===== src/rtl/pc_unit.sv =====
// ---------------------------------------------------------------------------
// pc_unit: registered program-counter generator with return-address stack.
//
// Chooses the next fetch address with a fixed priority (reset, trap, mret,
// ALU redirect, stall, return prediction, sequential). A circular RAS
// provides call/return prediction, and misaligned redirect targets are
// rejected and reported for the trap logic.
//
// Ports:
//   i_clk        clock, all state updates on the rising edge
//   i_reset      synchronous active-high reset
//   i_stall      hold PC
//   i_trap       take trap this cycle
//   i_trap_vec   trap handler address (mtvec base)
//   i_mret       return from trap
//   i_mepc       return address for mret
//   i_pc_sel     redirect to the ALU-computed target
//   i_alu_data   redirect target
//   i_call       current instruction is a call
//   i_ret        current instruction is a return
//   o_pc         current fetch PC (registered)
//   o_pc_four    o_pc + 4 (combinational link value)
//   o_misalign   one-cycle pulse on a rejected misaligned redirect
//   o_bad_addr   captured misaligned target
//   o_ras_empty  RAS holds no valid entries
//   o_ras_full   RAS holds RAS_DEPTH entries
// ---------------------------------------------------------------------------
module pc_unit #(
  parameter int unsigned     XLEN         = 32,
  parameter logic [XLEN-1:0] RESET_VECTOR = '0,
  parameter int unsigned     IALIGN       = 4,
  parameter int unsigned     RAS_DEPTH    = 4
) (
  input  logic            i_clk,
  input  logic            i_reset,
  input  logic            i_stall,
  input  logic            i_trap,
  input  logic [XLEN-1:0] i_trap_vec,
  input  logic            i_mret,
  input  logic [XLEN-1:0] i_mepc,
  input  logic            i_pc_sel,
  input  logic [XLEN-1:0] i_alu_data,
  input  logic            i_call,
  input  logic            i_ret,
  output logic [XLEN-1:0] o_pc,
  output logic [XLEN-1:0] o_pc_four,
  output logic            o_misalign,
  output logic [XLEN-1:0] o_bad_addr,
  output logic            o_ras_empty,
  output logic            o_ras_full
);

  localparam int unsigned PTR_W = (RAS_DEPTH > 1) ? $clog2(RAS_DEPTH) : 1;
  localparam int unsigned CNT_W = PTR_W + 1;

  // Bits that must be zero in a legal instruction address.
  localparam logic [XLEN-1:0] LOW_BITS   = (IALIGN == 2) ? XLEN'(1) : XLEN'(3);
  localparam logic [XLEN-1:0] ALIGN_MASK = ~LOW_BITS;
  localparam logic [XLEN-1:0] WORD_MASK  = ~XLEN'(3);
  localparam logic [CNT_W-1:0] CNT_FULL  = CNT_W'(RAS_DEPTH);

  // Architectural state.
  logic [XLEN-1:0]  pc_q;
  logic             misalign_q;
  logic [XLEN-1:0]  bad_addr_q;
  logic [PTR_W-1:0] ras_ptr_q;
  logic [CNT_W-1:0] ras_cnt_q;
  logic [XLEN-1:0]  ras_mem [RAS_DEPTH];

  // Next-state values.
  logic [XLEN-1:0]  pc_d;
  logic             misalign_d;
  logic [XLEN-1:0]  bad_addr_d;
  logic [PTR_W-1:0] ras_ptr_d;
  logic [CNT_W-1:0] ras_cnt_d;

  logic [XLEN-1:0]  pc_four;
  logic             ras_empty;
  logic             ras_full;
  logic [PTR_W-1:0] top_idx;
  logic [XLEN-1:0]  ras_top;
  logic             target_misaligned;
  logic             ras_en;
  logic             do_push;
  logic             do_pop;
  logic             ras_we;
  logic [PTR_W-1:0] ras_widx;

  // Link value and RAS status.
  always_comb begin
    pc_four   = pc_q + XLEN'(4);
    ras_empty = (ras_cnt_q == '0);
    ras_full  = (ras_cnt_q == CNT_FULL);
    // ras_ptr_q names the next free slot; the top sits one below it.
    top_idx   = ras_ptr_q - PTR_W'(1);
    ras_top   = ras_mem[top_idx];
    target_misaligned = (i_alu_data & LOW_BITS) != '0;
  end

  // RAS control: trap, mret and stall freeze the stack; a redirect does not.
  always_comb begin
    ras_en    = !i_trap && !i_mret && !i_stall;
    do_pop    = ras_en && i_ret && !ras_empty;
    do_push   = ras_en && i_call;
    ras_ptr_d = ras_ptr_q;
    ras_cnt_d = ras_cnt_q;
    ras_we    = 1'b0;
    ras_widx  = ras_ptr_q;
    unique case ({do_push, do_pop})
      2'b10: begin
        // Push; when full the oldest entry is overwritten circularly.
        ras_we    = 1'b1;
        ras_widx  = ras_ptr_q;
        ras_ptr_d = ras_ptr_q + PTR_W'(1);
        if (!ras_full) begin
          ras_cnt_d = ras_cnt_q + CNT_W'(1);
        end
      end
      2'b01: begin
        ras_ptr_d = top_idx;
        ras_cnt_d = ras_cnt_q - CNT_W'(1);
      end
      2'b11: begin
        // Pop then push: replace the top in place.
        ras_we   = 1'b1;
        ras_widx = top_idx;
      end
      default: ;
    endcase
  end

  // Next-PC selection in priority order.
  always_comb begin
    pc_d       = pc_four;
    misalign_d = 1'b0;
    bad_addr_d = bad_addr_q;
    if (i_trap) begin
      pc_d = i_trap_vec & WORD_MASK;
    end else if (i_mret) begin
      pc_d = i_mepc & ALIGN_MASK;
    end else if (i_pc_sel) begin
      if (target_misaligned) begin
        pc_d       = pc_q;
        misalign_d = 1'b1;
        bad_addr_d = i_alu_data;
      end else begin
        pc_d = i_alu_data;
      end
    end else if (i_stall) begin
      pc_d = pc_q;
    end else if (i_ret && !ras_empty) begin
      pc_d = ras_top;
    end
  end

  // Control and PC registers.
  always_ff @(posedge i_clk) begin
    if (i_reset) begin
      pc_q       <= RESET_VECTOR;
      misalign_q <= 1'b0;
      bad_addr_q <= '0;
      ras_ptr_q  <= '0;
      ras_cnt_q  <= '0;
    end else begin
      pc_q       <= pc_d;
      misalign_q <= misalign_d;
      bad_addr_q <= bad_addr_d;
      ras_ptr_q  <= ras_ptr_d;
      ras_cnt_q  <= ras_cnt_d;
    end
  end

  // RAS storage; contents survive reset, only pointer and count clear.
  always_ff @(posedge i_clk) begin
    if (!i_reset && ras_we) begin
      ras_mem[ras_widx] <= pc_four;
    end
  end

  assign o_pc        = pc_q;
  assign o_pc_four   = pc_four;
  assign o_misalign  = misalign_q;
  assign o_bad_addr  = bad_addr_q;
  assign o_ras_empty = ras_empty;
  assign o_ras_full  = ras_full;

endmodule


===== config.mk =====
export PLATFORM = ihp-sg13g2
export DESIGN_NAME = pc_unit
export DESIGN_NICKNAME = d
export VERILOG_FILES = /design/src/rtl/pc_unit.sv
export SDC_FILE = /design/constraint.sdc
export NUM_CORES = 1
export LEC_CHECK = 0
export BUFFER_PORTS_ARGS = -buffer_cell sg13g2_buf_2
export CAP_MARGIN = 20
export CELL_PAD_IN_SITES_DETAIL_PLACEMENT = 0
export CELL_PAD_IN_SITES_GLOBAL_PLACEMENT = 2
export CORE_ASPECT_RATIO = 2
export CORE_MARGIN = 24
export CORE_UTILIZATION = 30
export CTS_CLUSTER_SIZE = 7
export DETAILED_ROUTE_END_ITERATION = 6
export GPL_ROUTABILITY_DRIVEN = 0
export GPL_TIMING_DRIVEN = 0
export HOLD_SLACK_MARGIN = 0.03
export PLACE_DENSITY_LB_ADDON = 0.1
export SLEW_MARGIN = 30
export SYNTH_ARGS = -nofsm -noshare
export SYNTH_HDL_FRONTEND = slang
export SYNTH_SLANG_ARGS = --single-unit

===== constraint.sdc =====
create_clock -name i_clk -period 1.79 [get_ports i_clk]
set_clock_uncertainty 0.2 [all_clocks]
set_input_delay 0.358 -clock i_clk [delete_from_list [all_inputs] [get_ports i_clk]]
set_output_delay 0.358 -clock i_clk [all_outputs]
set_load 0.05 [all_outputs]

===== ihp-sg13g2_excerpts/config.mk =====
# From ihp-sg13g2/config.mk (excerpt)
# A value set with ?= is a default, which the design's own settings replace.
export DONT_USE_CELLS += \
sg13g2_lgcp_1 \
sg13g2_sighold \
sg13g2_slgcp_1 \
sg13g2_dfrbp_2
export CORE_MARGIN ?= 17.5
export PLACE_DENSITY ?= 0.65
export MIN_ROUTING_LAYER    ?= Metal2
export MAX_ROUTING_LAYER    ?= Metal5

===== ihp-sg13g2_excerpts/tech.lef =====
# From ihp-sg13g2/lef/sg13g2_tech.lef (excerpt)
LAYER Metal1
  TYPE ROUTING ;
  DIRECTION HORIZONTAL ;
  PITCH 0.42 ;
  WIDTH 0.16 ;
END Metal1
LAYER Metal2
  TYPE ROUTING ;
  DIRECTION VERTICAL ;
  PITCH 0.48 ;
  WIDTH 0.20 ;
END Metal2
LAYER Metal3
  TYPE ROUTING ;
  DIRECTION HORIZONTAL ;
  PITCH 0.42 ;
  WIDTH 0.20 ;
END Metal3
LAYER Metal4
  TYPE ROUTING ;
  DIRECTION VERTICAL ;
  PITCH 0.48 ;
  WIDTH 0.20 ;
END Metal4
LAYER Metal5
  TYPE ROUTING ;
  DIRECTION HORIZONTAL ;
  PITCH 0.42 ;
  WIDTH 0.20 ;
END Metal5
# From ihp-sg13g2/lef/sg13g2_stdcell.lef (excerpt)
SITE CoreSite
  CLASS CORE ;
  SIZE 0.48 BY 3.78 ;
END CoreSite

===== ihp-sg13g2_excerpts/setRC.tcl =====
# From ihp-sg13g2/setRC.tcl (excerpt)
# kohm/um and pF/um, for estimates until the routed wires are extracted.
set_layer_rc -layer Metal2 -resistance 2.53519E-03 -capacitance 1.69121E-04
set_layer_rc -layer Metal3 -resistance 1.54329E-03 -capacitance 1.82832E-04
set_layer_rc -layer Metal4 -resistance 6.31424E-04 -capacitance 1.66454E-04
set_layer_rc -layer Metal5 -resistance 6.84051E-04 -capacitance 8.57431E-05
set_wire_rc -signal -resistance 2.07259E-03 -capacitance 1.73072E-04
set_wire_rc -clock -resistance 2.48603E-03 -capacitance 1.44812E-04

===== ihp-sg13g2_excerpts/cells.lib =====
/* Excerpt of the cell library that the flow read, with its values unchanged. It holds, for a
   selection of cell families, the type with the most total area after synthesis of run 1. It also
   covers part of the worst setup path after synthesis of run 1. Some of that path's arcs have their
   delay table, in full. Everything else is left out. */
/* ihp-sg13g2/lib/sg13g2_stdcell_typ_1p20V_25C.lib */
library (sg13g2_stdcell_typ_1p20V_25C) {
  delay_model : table_lookup;
  capacitive_load_unit (1,pf);
  leakage_power_unit : "1pW";
  time_unit : "1ns";
  voltage_unit : "1V";
  nom_temperature : 25;
  nom_voltage : 1.2;
  operating_conditions (sg13g2_stdcell_typ_1p20V_25C) {
    process : 1;
    temperature : 25;
    voltage : 1.2;
  }
  lu_table_template (TIMING_DELAY_7x7ds1) {
    variable_1 : input_net_transition;
    variable_2 : total_output_net_capacitance;
  }
  cell (sg13g2_a21oi_1) {
    area : 9.072;
    cell_leakage_power : 114.477;
    pin (Y) {
      direction : "output";
      function : "!((A1*A2)+B1)";
    }
    pin (A1) {
      direction : "input";
      capacitance : 0.00301392;
    }
    pin (A2) {
      direction : "input";
      capacitance : 0.00304949;
    }
    pin (B1) {
      direction : "input";
      capacitance : 0.00287829;
    }
  }
  cell (sg13g2_dfrbpq_1) {
    area : 48.9888;
    cell_leakage_power : 510.516;
    pin (Q) {
      direction : "output";
      function : "IQ";
    }
    pin (CLK) {
      direction : "input";
      capacitance : 0.00276968;
    }
    pin (D) {
      direction : "input";
      capacitance : 0.00141962;
    }
    pin (RESET_B) {
      direction : "input";
      capacitance : 0.00508666;
    }
    ff (IQ,IQN) {
      clear : "RESET_B'";
      clocked_on : "CLK";
      next_state : "D";
    }
  }
  cell (sg13g2_mux4_1) {
    area : 38.1024;
    cell_leakage_power : 464.975;
    pin (X) {
      direction : "output";
      function : "(A0*(!S0*!S1))+(A1*(S0*!S1))+(A2*(!S0*S1))+(A3*(S0*S1))";
    }
    pin (A0) {
      direction : "input";
      capacitance : 0.0027824;
    }
    pin (A1) {
      direction : "input";
      capacitance : 0.00275974;
    }
    pin (A2) {
      direction : "input";
      capacitance : 0.00278105;
    }
    pin (A3) {
      direction : "input";
      capacitance : 0.00284281;
    }
    pin (S0) {
      direction : "input";
      capacitance : 0.00824878;
    }
    pin (S1) {
      direction : "input";
      capacitance : 0.00501805;
    }
  }
  cell (sg13g2_nand2_1) {
    area : 7.2576;
    cell_leakage_power : 81.2456;
    pin (Y) {
      direction : "output";
      function : "!(A*B)";
    }
    pin (A) {
      direction : "input";
      capacitance : 0.00288593;
    }
    pin (B) {
      direction : "input";
      capacitance : 0.00297812;
    }
  }
  cell (sg13g2_nand4_1) {
    area : 10.8864;
    pin (Y) {
      direction : "output";
      function : "!(A*B*C*D)";
      timing () {
        related_pin : "B";
        timing_sense : negative_unate;
        timing_type : combinational;
        cell_fall (TIMING_DELAY_7x7ds1) {
          index_1 ("0.0186, 0.0966, 0.174, 0.3294, 0.6408, 1.263, 2.5074");
          index_2 ("0.001, 0.0234, 0.039, 0.0648, 0.108, 0.18, 0.3");
          values ( \
            "0.0712232, 0.249198, 0.371532, 0.573904, 0.912287, 1.4768, 2.41725", \
            "0.0971045, 0.281225, 0.404159, 0.607289, 0.945852, 1.51009, 2.45048", \
            "0.115536, 0.311595, 0.435433, 0.638403, 0.97753, 1.54208, 2.48256", \
            "0.142168, 0.366828, 0.495835, 0.701153, 1.0408, 1.60588, 2.54714", \
            "0.179651, 0.458491, 0.602686, 0.821321, 1.16821, 1.73442, 2.67545", \
            "0.235331, 0.597597, 0.774187, 1.02576, 1.4034, 1.98936, 2.93715", \
            "0.322433, 0.80121, 1.02814, 1.34115, 1.78887, 2.44142, 3.4374" \
          );
        }
      }
    }
    pin (A) {
      direction : "input";
      capacitance : 0.00287103;
    }
    pin (B) {
      direction : "input";
      capacitance : 0.00301034;
    }
    pin (C) {
      direction : "input";
      capacitance : 0.00302907;
    }
    pin (D) {
      direction : "input";
      capacitance : 0.00299934;
    }
  }
  cell (sg13g2_nor2_1) {
    area : 7.2576;
    cell_leakage_power : 82.9235;
    pin (Y) {
      direction : "output";
      function : "!(A+B)";
    }
    pin (A) {
      direction : "input";
      capacitance : 0.00304068;
    }
    pin (B) {
      direction : "input";
      capacitance : 0.00291906;
    }
  }
  cell (sg13g2_nor4_1) {
    area : 10.8864;
    pin (Y) {
      direction : "output";
      function : "!(A+B+C+D)";
      timing () {
        related_pin : "B";
        timing_sense : negative_unate;
        timing_type : combinational;
        cell_rise (TIMING_DELAY_7x7ds1) {
          index_1 ("0.0186, 0.0966, 0.174, 0.3294, 0.6408, 1.263, 2.5074");
          index_2 ("0.001, 0.0234, 0.039, 0.0648, 0.108, 0.18, 0.3");
          values ( \
            "0.110973, 0.377816, 0.561058, 0.863887, 1.37066, 2.21586, 3.62286", \
            "0.136035, 0.404107, 0.587948, 0.891238, 1.39861, 2.24406, 3.65119", \
            "0.152795, 0.425111, 0.609337, 0.912966, 1.42021, 2.26533, 3.6744", \
            "0.176436, 0.465207, 0.650311, 0.954239, 1.46609, 2.30749, 3.71512", \
            "0.20601, 0.536736, 0.730395, 1.03846, 1.54689, 2.39279, 3.80151", \
            "0.242056, 0.649116, 0.865109, 1.19216, 1.71385, 2.56176, 3.97013", \
            "0.303205, 0.820733, 1.07775, 1.44935, 2.01475, 2.89457, 4.31428" \
          );
        }
      }
    }
    pin (A) {
      direction : "input";
      capacitance : 0.00298675;
    }
    pin (B) {
      direction : "input";
      capacitance : 0.003003;
    }
    pin (C) {
      direction : "input";
      capacitance : 0.00297233;
    }
    pin (D) {
      direction : "input";
      capacitance : 0.00283259;
    }
  }
  cell (sg13g2_xnor2_1) {
    area : 14.5152;
    pin (Y) {
      direction : "output";
      function : "!(A^B)";
      timing () {
        related_pin : "B";
        timing_sense : non_unate;
        timing_type : combinational;
        cell_rise (TIMING_DELAY_7x7ds1) {
          index_1 ("0.0186, 0.0966, 0.174, 0.3294, 0.6408, 1.263, 2.5074");
          index_2 ("0.001, 0.0234, 0.039, 0.0648, 0.108, 0.18, 0.3");
          values ( \
            "0.04714, 0.18021, 0.270233, 0.418857, 0.667403, 1.08137, 1.77114", \
            "0.0754391, 0.216223, 0.306536, 0.455278, 0.70431, 1.11826, 1.80917", \
            "0.0931871, 0.250497, 0.341779, 0.490536, 0.739384, 1.15429, 1.84316", \
            "0.117208, 0.310498, 0.410206, 0.56315, 0.812356, 1.22616, 1.91621", \
            "0.149833, 0.402467, 0.524303, 0.697577, 0.959387, 1.37655, 2.06584", \
            "0.191337, 0.52849, 0.685582, 0.903255, 1.20989, 1.66133, 2.36013", \
            "0.243792, 0.692733, 0.905899, 1.19166, 1.58563, 2.13011, 2.91259" \
          );
        }
      }
    }
    pin (A) {
      direction : "input";
      capacitance : 0.00562179;
    }
    pin (B) {
      direction : "input";
      capacitance : 0.00508831;
    }
  }
}

# [Yosys cells after proc, flatten, opt, wreduce, memory -nomap -nowiden]
# Memory sizes are Yosys's and may differ from the RTL's.
# Cells that the tools add are included.
[totals] regBits=70 latchBits=0 ram_bits=128 romBits=0 inputBits=104 output_inout_bits=99 wordCells=60 n_memories=1
[memory_table] memory="ras_mem" words=4 word_bits=32 rd=1 rd_ports_with_merged_regs=0 wr=1 line_no="68" rtl="logic [XLEN-1:0] ras_mem [RAS_DEPTH];"
[classes] n_addsub=5 mul=0 n_div=0 magnitude_cmp=0 eq_ne=9 shift=0 mux=14 bitwise=3 reduce_logical=22
[ops] cell="$mux 32" n=6
[ops] cell="$add 32x3->32 const B" n=1
[ops] cell="$reduce_bool 32->1" n=1
[ops] cell="$logic_and 1x1->1" n=7
[ops] cell="$pmux 3 s2" n=1
[ops] cell="$reduce_and 2->1" n=3
[ops] cell="$logic_not 1->1" n=5
[ops] cell="$eq 2x2->1 const B" n=2
[ops] cell="$mux 1" n=4
[ops] cell="$ne 2x2->1 const B" n=2
[ops] cell="$ne 4x1->1 const B" n=1
[ops] cell="$ne 4x4->1 const B" n=1
[ops] cell="$pmux 2 s2" n=1
[ops] cell="$reduce_and 4->1" n=1
[ops] cell="$reduce_or 4->1" n=1
[ops] cell="$add 3x1->3 const B" n=1
[ops] cell="$eq 3x3->1 const B" n=1
[ops] cell="$logic_not 3->1" n=1
[ops] cell="$mux 3" n=1
[ops] cell="$not 1->1" n=3
[ops] cell="$reduce_or 3->1" n=1
[ops] cell="$sub 3x1->3 const B" n=1
[ops] cell="$add 2x1->2 const B" n=1
[ops] cell="$eq 2x1->1 const B" n=1
[ops] cell="other kinds (5)" n=5

# [Depth between registers and ports, before layout]
# Gate-level depths: netlist of run 1.
[depth] depth_word=11 ltp_mapped=10 mapped_depth_nobuf=7

# [Worst setup path before layout of run 1]
# No wires, ideal clock.
[synth_timing] kind="flip-flop to output port" from="reg pc_q[3], in the netlist o_pc[3]" to="out o_pc_four[22]" arrival_ns=1.518 required_time_ns=1.232 slack_ns=-0.286 path_stages_with_launch=8 path_buffers=2 cell_sequence="dfrbpq_1 -> buf_8 -> nand4_1 -> or3_1 -> buf_4 -> nor4_1 -> xnor2_1 -> inv_1"
[synth_via] elab_chain_len=1
[synth_rtl] element="from (decl)" line_no="63" rtl="logic [XLEN-1:0] pc_q;"
[synth_rtl] element="from (signal assigned)" line_no="165" rtl="pc_q <= pc_d;"
[synth_rtl] element="$add 32x3->32" line_no="91" rtl="pc_four = pc_q + XLEN'(4);"
[synth_rtl] element="to (decl)" line_no="46" rtl="output logic [XLEN-1:0] o_pc_four,"
# Every way passes these cells.

# [Worst setup path after layout of run 1]
[layout_timing] from="reg pc_q[18], in the netlist o_pc[18]" to="out o_pc_four[31]"
# Same word-level chain as after synthesis.

# [Use of the excerpt's cells after synthesis of run 1]
[synth_cells_by_type] cell="dfrbpq_1" n=198 total_area_um2=9699.8
[synth_cells_by_type] cell="a21oi_1" n=184 total_area_um2=1669.2
[synth_cells_by_type] cell="mux4_1" n=32 total_area_um2=1219.3
[synth_cells_by_type] cell="nor2_1" n=138 total_area_um2=1001.5
[synth_cells_by_type] cell="nand2_1" n=125 total_area_um2=907.2
[synth_cells_by_type] cell="xnor2_1" n=30 total_area_um2=435.5
[synth_cells_by_type] cell="nor4_1" n=8 total_area_um2=87.1
[synth_cells_by_type] cell="nand4_1" n=6 total_area_um2=65.3
[synth_cells_by_type] cell="other types (25)" n=402 total_area_um2=3798.9
[synth_cells_by_type] cell="all cells" n=1123 total_area_um2=18883.8

# [Worst setup path after synthesis of run 1, arc by arc]
# No wires, ideal clock.
[synth_launch] kind="flip-flop to output port" launch_clk_at_ns=0.0000
[synth_arcs] cell="dfrbpq_1" arc="CLK -> Q" edges="rise -> rise" input_slew_ns=0.0000 fanout=2 load_pF=0.0587 cell_delay_ns=0.3107 t_out_ns=0.3107
[synth_arcs] cell="buf_8" arc="A -> X" edges="rise -> rise" input_slew_ns=0.2446 fanout=6 load_pF=0.0199 cell_delay_ns=0.1424 t_out_ns=0.4531
[synth_arcs] cell="nand4_1" arc="B -> Y" edges="rise -> fall" input_slew_ns=0.0342 fanout=4 load_pF=0.0145 cell_delay_ns=0.1844 t_out_ns=0.6374
[synth_arcs] cell="or3_1" arc="A -> X" edges="fall -> fall" input_slew_ns=0.2077 fanout=1 load_pF=0.0036 cell_delay_ns=0.1936 t_out_ns=0.8310
[synth_arcs] cell="buf_4" arc="A -> X" edges="fall -> fall" input_slew_ns=0.0386 fanout=6 load_pF=0.0199 cell_delay_ns=0.0852 t_out_ns=0.9162
[synth_arcs] cell="nor4_1" arc="B -> Y" edges="fall -> rise" input_slew_ns=0.0308 fanout=1 load_pF=0.0051 cell_delay_ns=0.1639 t_out_ns=1.0801
[synth_arcs] cell="xnor2_1" arc="B -> Y" edges="rise -> rise" input_slew_ns=0.1512 fanout=6 load_pF=0.0180 cell_delay_ns=0.2040 t_out_ns=1.2841
[synth_arcs] cell="inv_1" arc="A -> Y" edges="rise -> fall" input_slew_ns=0.1966 fanout=1 load_pF=0.0500 cell_delay_ns=0.2334 t_out_ns=1.5175
[synth_path_end] arrival_ns=1.5175 required_time_ns=1.2320 slack_ns=-0.2855

==> summary.md, run 1 <==
| Metric | Value |
|---|---|
| Cells after Synth | `1,123` |
| Pins over their fanout limit | `1` |
| # clock sinks | `198` |
| Metal3 routed WL | `29,710 um` |
| CP Data Required Time | `1.23 ns` |
| Delay-heaviest family, CP | `simple AND/OR/NAND/NOR gates` |
| Critical Path End Type | `primary output` |
| Main combinational cell family by area after synthesis | `compound AO/OA/AOI/OAI gates` |
| Hold Path Class | `primary input to flop` |
| Die W | `225.4 um` |
| Final setup fails | `64` |
| N_diodes | `0` |
| Setup TNS Final | `-11.31 ns` |
| Max-slew violations | `0` |
| Metal2 WL | `40,330 um` |
| R2r endpoint | `o_pc[19]` |
| Num CTS Buffers | `49` |
| Initial Utilization | `30.33%` |
| WHS Path Cells | `3` |
| Share of cells above drive strength 1 | `28.75%` |
| Slew @ Worst Pin | `0.3766 ns` |
| DP Wirelength | `58,030 um` |
| Synthesis-to-layout area growth | `50.23%` |
| Metal4 wire len | `3193 um` |
| IO Pins | `203` |
| Outcome | `finished with violations` |
| Crit Path Max Fanout | `7` |
| Max H-tree Level | `5` |
| Routed Antenna Nets | `0` |
| Core area | `0.06226 mm2` |
| Routed WL | `73,230 um` |
| Seq/Total Area, Yosys | `51.37%` |
| CP max-delay cell | `dfrbpq_2` |
| CTS clk-pin slew, worst paths | `0.02 ns` |
| Reg2Reg Depth | `16` |
| Tap cells | `0` |
| Iteration-0 DRC Markers | `701` |
| Post-Syn Area | `0.01888 mm2` |
| CP max stage delay | `0.21 ns` |
| Worst hold endpoint | `o_bad_addr[15]` |
| Synth top cells by count | `dfrbpq_1, a21oi_1, nor2_1` |
| Area fraction of the dominant cell type after synthesis | `51.37%` |
| Row cnt | `93` |
| Ys Warns | `1` |
| Largest net degree at the start of global routing | `17` |
| CP cell instances | `nand3_1, buf_2, or4_1, buf_4, nor4_2, xnor2_1, buf_2, inv_4, buf_16` |
| Power per cell area | `486.9 mW/mm2` |
| Most used cell, CP | `buf_2` |
| Avg Inst Size Synth | `16.82 um2` |
| WL/cell | `40.96 um` |
| Vias in the first global route | `10,692` |
| Port buffer count | `193` |
| Worst EP arrival | `1.73 ns` |
| Die height | `402.8 um` |
| Unrepaired setup endpoints after global routing | `yes` |
| Simple-gate portion of the synthesized area | `14.82%` |
| Synth top area cells | `dfrbpq_1, a21oi_1, mux4_1, nor2_1, nand2_1` |
| Clock Path Buffers | `3` |
| Failing checks | `fanout limit, setup timing` |
| Yosys cell types | `33` |
| Synth Register Bits | `198` |
| Worst vdd ir | `5298 uV` |
| Root Buffer | `buf_16` |
| CP startpoint kind | `flop` |
| CTS tree | `done` |
| Final Hold Fails | `0` |
| DIE AREA | `0.09080 mm2` |
| CP Class | `flop to primary output` |
| Final total power | `13.81 mW` |
| Main synth FF type | `dfrbpq_1` |
| Buffers and inverters on the worst path | `5` |
| Cell type with the highest aggregate area in the netlist | `dfrbpq_1` |
| First-pass GRT wire length | `99,220 um` |
| DR vias/cell | `6.008` |
| DR DRC count | `0` |
| Register-to-register setup slack | `-0.27 ns` |
| Final setup margin | `-0.5024 ns` |
| Gr ovfl total | `0` |
| Max-slew headroom | `84.98%` |
| Total number of vias | `10,743` |
| Clock latency on the worst-skew pair | `0.30 ns` |
| Period minus WS final | `2.292 ns` |
| Most instantiated library cell after synthesis | `dfrbpq_1` |
| Period utilization | `128.1%` |
| Total iterations of the first detailed-routing run | `5` |
| Xor and xnor fraction of the mapped netlist area | `2.690%` |
| Max Cap Viol | `0` |
| Net count, final | `1,884` |
| Post-synthesis compound-gate area fraction | `16.56%` |
| Fmax | `436.2 MHz` |
| Mux contribution to synthesized area | `7.706%` |
| Place WS | `-1.017 ns` |
| Initial antenna violation count | `0` |
| Hold Crit Start | `i_alu_data[15]` |
| Lkg Pwr | `2304 nW` |
| All-Layer GR Usage | `10.58%` |
| Worst reg2reg startpoint | `o_pc[3]` |
cells in the final DEF (no fill, tap or decap), types with 7 or more instances in the layout:
| cell | netlist | final |
|---|---|---|
| buf_2 | 17 | 235 |
| tiehi | 1 | 198 |
| dfrbpq_1 | 198 | 182 |
| a21oi_1 | 184 | 148 |
| nor2_1 | 138 | 133 |
| buf_1 | 72 | 122 |
| nand2_1 | 125 | 120 |
| buf_8 | 6 | 86 |
| o21ai_1 | 73 | 73 |
| inv_1 | 81 | 65 |
| buf_16 | 0 | 54 |
| buf_4 | 2 | 37 |
| a21oi_2 | 0 | 36 |
| mux4_1 | 32 | 32 |
| a221oi_1 | 31 | 31 |
| xnor2_1 | 30 | 30 |
| dlygate4sd3_1 | 0 | 25 |
| inv_2 | 0 | 20 |
| a21o_1 | 17 | 17 |
| dfrbpq_2 | 0 | 16 |
| nand3_1 | 14 | 14 |
| mux2_1 | 13 | 13 |
| a22oi_1 | 12 | 12 |
| and2_1 | 9 | 9 |
| nor4_2 | 1 | 8 |
| nor3_1 | 14 | 8 |
| nand2b_1 | 8 | 8 |
| nor3_2 | 1 | 7 |
timing repair:
| item | 4_1_cts | 5_1_grt |
|---|---|---|
| endpoints found under the setup margin | 216 | 165 |
| hold buffers | 25 | 0 |
| pin swaps | 44 | 52 |
| setup buffers | 122 | 52 |
| endpoints found under the hold margin | 25 | 0 |
| gates resized for setup | 262 | 118 |
cell families (layout without fill, tap and decap cells):
family | count (synthesis) | in the layout
multiplexers | 45 | 45
AND/OR/NAND/NOR | 349 | 349
other | 1 | 198
AO/OA/AOI/OAI | 317 | 317
flip-flops | 198 | 198
buffers and inverters | 178 | 646
XOR/XNOR | 35 | 35
stage by stage:
step / area (um2) / hold slack, ns / util (%) / std cells
6_report: 28370 / 0.06281 / 45.56 / 1788
5_1_grt: 28370 / 0.03825 / 45.56 / 1788
4_1_cts: 27610 / 0.03066 / 44.35 / 1770
3_5_place_dp: 22750 / 0.07606 / 36.53 / 1586
3_3_place_gp: 22220 / 0.07184 / 35.68 / 1513
2_1_floorplan: 20470 / 0.06218 / - / 1320
state kept, by name, indices dropped and copies added, names as in the netlist:
name / cells
o_bad_addr: 32
o_pc: 32
o_misalign: 1
ras_mem: 128
ras_cnt_q: 3
ras_ptr_q: 2
layout make-up:
cell class	instances	area, um2
Buffer	91	988.8
Clock buffer	53	2252
Clock inverter	6	32.66
Fill cell	3853	33890
Inverter	81	488.1
Multi-Input combinational cell	746	8243
Sequential cell	198	9729
Tie cell	198	1437
Timing Repair Buffer	415	5200
tightest hold or removal path: stages:
cell	delay, ns
buf_2	0.07
nand2_1	0.04
a21oi_1	0.05
power by group:
part	internal, mW	switching [mW]	total [mW]
combinational	0.641	0.909	1.55
clock	4.00	1.71	5.72
sequential	6.41	0.136	6.54
worst max path at each step:
| stage | start | endpoint | slack (ns) | depth (start not counted) |
|---|---|---|---|---|
| 2_1_floorplan | o_pc[2] | o_pc_four[23] | -0.13 | 7 |
| 3_3_place_gp | o_pc[8] | o_pc_four[31] | -0.60 | 7 |
| 3_5_place_dp | i_mret | ras_mem[1][25] | -1.02 | 12 |
| 4_1_cts | o_pc[2] | o_pc_four[31] | -0.59 | 10 |
| 5_1_grt | o_pc[2] | o_pc_four[29] | -0.66 | 10 |
| 6_report | o_pc[18] | o_pc_four[31] | -0.50 | 9 |
per-layer routing:
metal | vias up | part of all wire, % | GRT usage [%]
Metal1 | 5180 | - | -
Metal2 | 5226 | 55 | 28.42
Metal3 | 337 | 41 | 15.01
Metal4 | 0 | 4.4 | 0.4398
Metal5 | - | 0 | 0
No activity file was read; power rests on OpenSTA's default activity.
==> inputs of run 2 (changes only) <==
--- a/config.mk
+++ b/config.mk
@@ -10,12 +10,11 @@
 export CELL_PAD_IN_SITES_DETAIL_PLACEMENT = 0
 export CELL_PAD_IN_SITES_GLOBAL_PLACEMENT = 2
 export CORE_ASPECT_RATIO = 2
-export CORE_MARGIN = 24
+export CORE_MARGIN = 17
 export CORE_UTILIZATION = 30
 export CTS_CLUSTER_SIZE = 7
 export DETAILED_ROUTE_END_ITERATION = 6
 export GPL_ROUTABILITY_DRIVEN = 0
-export GPL_TIMING_DRIVEN = 0
 export HOLD_SLACK_MARGIN = 0.03
 export PLACE_DENSITY_LB_ADDON = 0.1
 export SLEW_MARGIN = 30
==> summary.md, run 2 (same netlist as run 1, synthesis figures left out) <==
| Metric | Value |
|---|---|
| Most frequent cells in the layout | `buf_2, tiehi, dfrbpq_1, a21oi_1, buf_1` |
| Worst EP arrival | `1.52 ns` |
| Filler cells | `3,927` |
| Max FFs per register | `128` |
| Max Cap Viol | `0` |
| Clk pwr share | `41.6%` |
| Clock latency on the worst-skew pair | `0.30 ns` |
| Die height | `388.8 um` |
| Lkg Pwr | `2339 nW` |
| Power per cell area | `497.2 mW/mm2` |
| Slew @ Worst Pin | `0.2561 ns` |
| DP Wirelength | `47,520 um` |
| Final setup fails | `27` |
| Hold Path Class | `primary input to flop` |
| Period utilization | `116.0%` |
| Total iterations of the first detailed-routing run | `5` |
| CTS tree | `done` |
| Most common cell after layout, fill and taps aside | `buf_2` |
| CP max-delay cell | `nor4_2` |
| # clock sinks | `198` |
| N_diodes | `0` |
| Die W | `211.4 um` |
| Max-slew headroom | `89.79%` |
| First-pass GRT wire length | `83,400 um` |
| Place WS | `-0.1090 ns` |
| Routed WL | `58,500 um` |
| Tap cells | `0` |
| Net count, final | `1,877` |
| Failing checks | `fanout limit, setup timing` |
| Final setup margin | `-0.2872 ns` |
| All-Layer GR Usage | `9.381%` |
| P_sw | `2.613 mW` |
| DR vias/cell | `5.603` |
| IO Pins | `203` |
| Port buffer count | `198` |
| Worst vdd ir | `7461 uV` |
| Sw Ratio | `19.22%` |
| Fmax | `481.4 MHz` |
| Pins over their fanout limit | `1` |
| CP Data Required Time | `1.23 ns` |
| Cell Int Power | `10.98 mW` |
| Logic gate share of total power | `10.6%` |
| WL/cell | `32.86 um` |
| Initial antenna violation count | `0` |
| CP max stage delay | `0.23 ns` |
| Buffers and inverters on the worst path | `3` |
| Outcome | `finished with violations` |
| Gr ovfl total | `0` |
| Crit Path Max Fanout | `4` |
| CTS clk-pin slew, worst paths | `0.02 ns` |
| Row cnt | `93` |
| Largest register by flop count | `ras_mem` |
| CP Class | `flop to primary output` |
| Share of cells above drive strength 1 | `24.21%` |
| Final Hold Fails | `0` |
| Period minus WS final | `2.077 ns` |
| CP startpoint kind | `flop` |
| Largest net degree at the start of global routing | `17` |
| Smallest hold slack | `0.06600 ns` |
| DIE AREA | `0.08220 mm2` |
| Fin cells | `1,780` |
| Clock Path Buffers | `3` |
| Routed Antenna Nets | `0` |
| Total number of vias | `9,974` |
| Critical Path End Type | `primary output` |
| Num CTS Buffers | `49` |
| Final total power | `13.60 mW` |
| Max H-tree Level | `5` |
| Dpl cells | `1,659` |
| Unrepaired setup endpoints after global routing | `yes` |
| Delay-heaviest family, CP | `simple AND/OR/NAND/NOR gates` |
| Seq pwr share | `47.9%` |
| Core area | `0.06226 mm2` |
| Synthesis-to-layout area growth | `44.79%` |
| DR DRC count | `0` |
| Iteration-0 DRC Markers | `485` |
| CP cell instances | `and4_2, nand4_1, buf_4, nor4_2, xnor2_1, inv_2, buf_8` |
| Initial Utilization | `30.33%` |
| Max-slew violations | `0` |
| Vias in the first global route | `10,393` |
| Root Buffer | `buf_16` |
[run 2: tightest hold or removal path: stages]
cell and delay (ns):
buf_2 0.08, nand2_1 0.04, a21oi_1 0.05
[run 2: worst paths after layout]
kind / startpoint / to / slack (ns) / depth (start not counted)
max: o_pc[2] / o_pc_four[29] / -0.29 / 7
min: i_alu_data[10] / o_bad_addr[10] / 0.07 / 3
max reg2reg: o_pc[4] / o_pc[8] / -0.05 / 13
min reg2reg: ras_mem[0][12] / ras_mem[0][12] / 0.08 / 2
[run 2: cell type report]
type	instances	area, um2	area share (%)
clock buffers	52	2244	8.208
clock inverters	6	32.66	0.1194
inverters	81	491.7	1.798
multi-input cells	746	8056	29.46
flip-flops and latches	198	9720	35.55
tie cells	198	1437	5.255
repair buffers	499	5362	19.61
[run 2: layer usage]
metal / up-vias / track usage, % / routed length [um]
Metal5: - / 0 / 0
Metal4: 0 / 0.1155 / 1089
Metal3: 136 / 13.99 / 24360
Metal2: 4680 / 24.47 / 33050
Metal1: 5158 / - / -
[run 2: stage by stage]
step	utilization (%)	setup TNS, ns	area (um2)
after detailed placement	37.89	-0.7253	23590
after CTS	43.39	-7.609	27020
after global routing	43.91	-8.867	27340
after global placement	37.89	-0.7404	23590
final	43.91	-5.116	27340
after floorplan	-	-0.9100	20470
[run 2: power groups by stage]
| stage | Combinational (mW) | Clock (mW) | Sequential, mW |
|---|---|---|---|
| 4_1_cts | 1.40 | 5.70 | 6.51 |
| 3_3_place_gp | 1.26 | 0 | 6.55 |
| 6_report | 1.44 | 5.65 | 6.51 |
| 5_1_grt | 1.56 | 5.89 | 6.53 |
| 2_1_floorplan | 0.619 | 0 | 6.65 |
| 3_5_place_dp | 1.27 | 0 | 6.55 |
[run 2: what timing repair did]
item | in CTS | in global routing
setup endpoints to repair | 33 | 75
setup buffers | 47 | 21
hold buffers | 19 | 0
pin swaps | 43 | 29
hold endpoints to repair | 21 | 0
resized for setup | 83 | 57
==> inputs of run 3 (changes only) <==
--- a/config.mk
+++ b/config.mk
@@ -5,15 +5,16 @@
 export SDC_FILE = /design/constraint.sdc
 export NUM_CORES = 1
 export LEC_CHECK = 0
-export BUFFER_PORTS_ARGS = -buffer_cell sg13g2_buf_2
 export CAP_MARGIN = 20
 export CELL_PAD_IN_SITES_DETAIL_PLACEMENT = 0
 export CELL_PAD_IN_SITES_GLOBAL_PLACEMENT = 2
 export CORE_ASPECT_RATIO = 2
 export CORE_MARGIN = 17
 export CORE_UTILIZATION = 30
+export CTS_BUF_LIST = sg13g2_buf_8
 export CTS_CLUSTER_SIZE = 7
 export DETAILED_ROUTE_END_ITERATION = 6
+export DONT_BUFFER_PORTS = 1
 export GPL_ROUTABILITY_DRIVEN = 0
 export HOLD_SLACK_MARGIN = 0.03
 export PLACE_DENSITY_LB_ADDON = 0.1
==> summary.md, run 3 (same netlist as run 1, synthesis figures left out) <==
| Metric | Value |
|---|---|
| Lkg Pwr | `2415 nW` |
| Slew @ Worst Pin | `0.5285 ns` |
| Gr ovfl total | `0` |
| Hold Path Class | `primary input to flop` |
| Buffers and inverters on the worst path | `6` |
| Failing checks | `fanout limit, setup timing` |
| Unrepaired setup endpoints after global routing | `yes` |
| Register-to-register setup slack | `-0.27 ns` |
| Delay-heaviest family, CP | `buffers and inverters` |
| Initial Utilization | `30.33%` |
| Most common cell after layout, fill and taps aside | `tiehi` |
| Max Cap Viol | `0` |
| CTS tree | `done` |
| Routed Antenna Nets | `0` |
| Crit Path Max Fanout | `4` |
| DR vias/cell | `5.839` |
| Final setup margin | `-0.4172 ns` |
| Max FFs per register | `128` |
| Dpl cells | `1,461` |
| Worst vdd ir | `5481 uV` |
| Worst EP arrival | `1.65 ns` |
| CP cell instances | `nand3_1, buf_4, or4_1, buf_8, buf_2, buf_8, nor3_2, xnor2_1, inv_2, buf_8` |
| Smallest hold slack | `0.02755 ns` |
| CP max stage delay | `0.25 ns` |
| Num CTS Buffers | `49` |
| CTS clk-pin slew, worst paths | `0.03 ns` |
| DR DRC count | `0` |
| Initial antenna violation count | `1` |
| Core area | `0.06226 mm2` |
| Filler cells | `3,952` |
| Total iterations of the first detailed-routing run | `4` |
| Iteration-0 DRC Markers | `546` |
| Share of cells above drive strength 1 | `17.44%` |
| Max-slew headroom | `78.92%` |
| CP startpoint kind | `flop` |
| # clock sinks | `198` |
| Final Hold Fails | `0` |
| Period utilization | `123.3%` |
| CP Data Required Time | `1.23 ns` |
| Period minus WS final | `2.207 ns` |
| CP max-delay cell | `or4_1` |
| Largest register by flop count | `ras_mem` |
| Most used cell, CP | `buf_8` |
| Critical Path End Type | `primary output` |
| Outcome | `finished with violations` |
| WL/cell | `36.10 um` |
| Most frequent cells in the layout | `tiehi, dfrbpq_1, a21oi_1, nor2_1, buf_1` |
| First-pass GRT wire length | `83,790 um` |
| Die W | `211.4 um` |
| Port buffer count | `0` |
| Util after Layout | `41.43%` |
| DP Wirelength | `45,270 um` |
| Final setup fails | `32` |
| Power per cell area | `434.7 mW/mm2` |
| Root Buffer | `buf_8` |
| Total number of vias | `9,692` |
| Die height | `388.8 um` |
| Tap cells | `0` |
| Clock Path Buffers | `3` |
| Row cnt | `93` |
| CP Class | `flop to primary output` |
| Largest net degree at the start of global routing | `60` |
| Max-slew violations | `0` |
| Fmax | `453.1 MHz` |
| Net count, final | `1,748` |
| Fin cells | `1,660` |
| Pins over their fanout limit | `1` |
| DIE AREA | `0.08220 mm2` |
| Routed WL | `59,920 um` |
| All-Layer GR Usage | `9.535%` |
| IO Pins | `203` |
| Clock latency on the worst-skew pair | `0.32 ns` |
| Max H-tree Level | `5` |
| Synthesis-to-layout area growth | `36.59%` |
| Vias in the first global route | `9,988` |
==> run 3: layout make-up <==
type                    instances  area, um2  area share (%)
diodes                          9      48.99          0.1899
clock buffers                  49       1156           4.481
clock inverters                 9      48.99          0.1899
inverters                      81      489.9           1.899
multi-input cells             746       8099           31.40
flip-flops and latches        198       9727           37.71
tie cells                     198       1437           5.571
repair buffers                370       4786           18.56
==> run 3: report_power, final <==
| part | switching (mW) | total [mW] | internal, mW |
|---|---|---|---|
| clock | 1.33 | 3.35 | 2.02 |
| combinational | 0.765 | 1.33 | 0.561 |
| sequential | 0.140 | 6.53 | 6.39 |
==> run 3: worst paths after layout <==
path             startpoint  cells after the start             end
min reg2reg  ras_mem[0][19]                      2  ras_mem[0][19]
max                o_pc[10]                     10   o_pc_four[25]
max reg2reg         o_pc[5]                     16        o_pc[19]
min                  i_trap                      2        o_pc[16]
==> run 3: repair_timing <==
item | CTS | global route
hold buffers | 69 | 1
setup buffers | 77 | 25
gates resized for setup | 52 | 87
endpoints found under the setup margin | 37 | 126
endpoints found under the hold margin | 65 | 1
pin swaps | 27 | 42
==> run 3: layer usage <==
metal | up-vias | track usage (%) | wire [um]
Metal3 | 154 | 14.16 | 25060
Metal5 | - | 0 | 0
Metal1 | 4913 | - | -
Metal4 | 0 | 0.04723 | 1255
Metal2 | 4625 | 25.02 | 33610
==> run 3: through the flow <==
stage | setup TNS (ns) | instance area (um2) | power, mW | setup WS [ns]
floorplan | -0.9100 | 20470 | 7.269 | -0.1328
finish | -7.766 | 25790 | 11.21 | -0.4172
detailed placement | -0.3581 | 22250 | 7.678 | -0.06972
CTS | -19.80 | 25260 | 11.22 | -0.4091
global placement | -0.3384 | 22250 | 7.670 | -0.08579
global route | -12.82 | 25770 | 11.59 | -0.5216
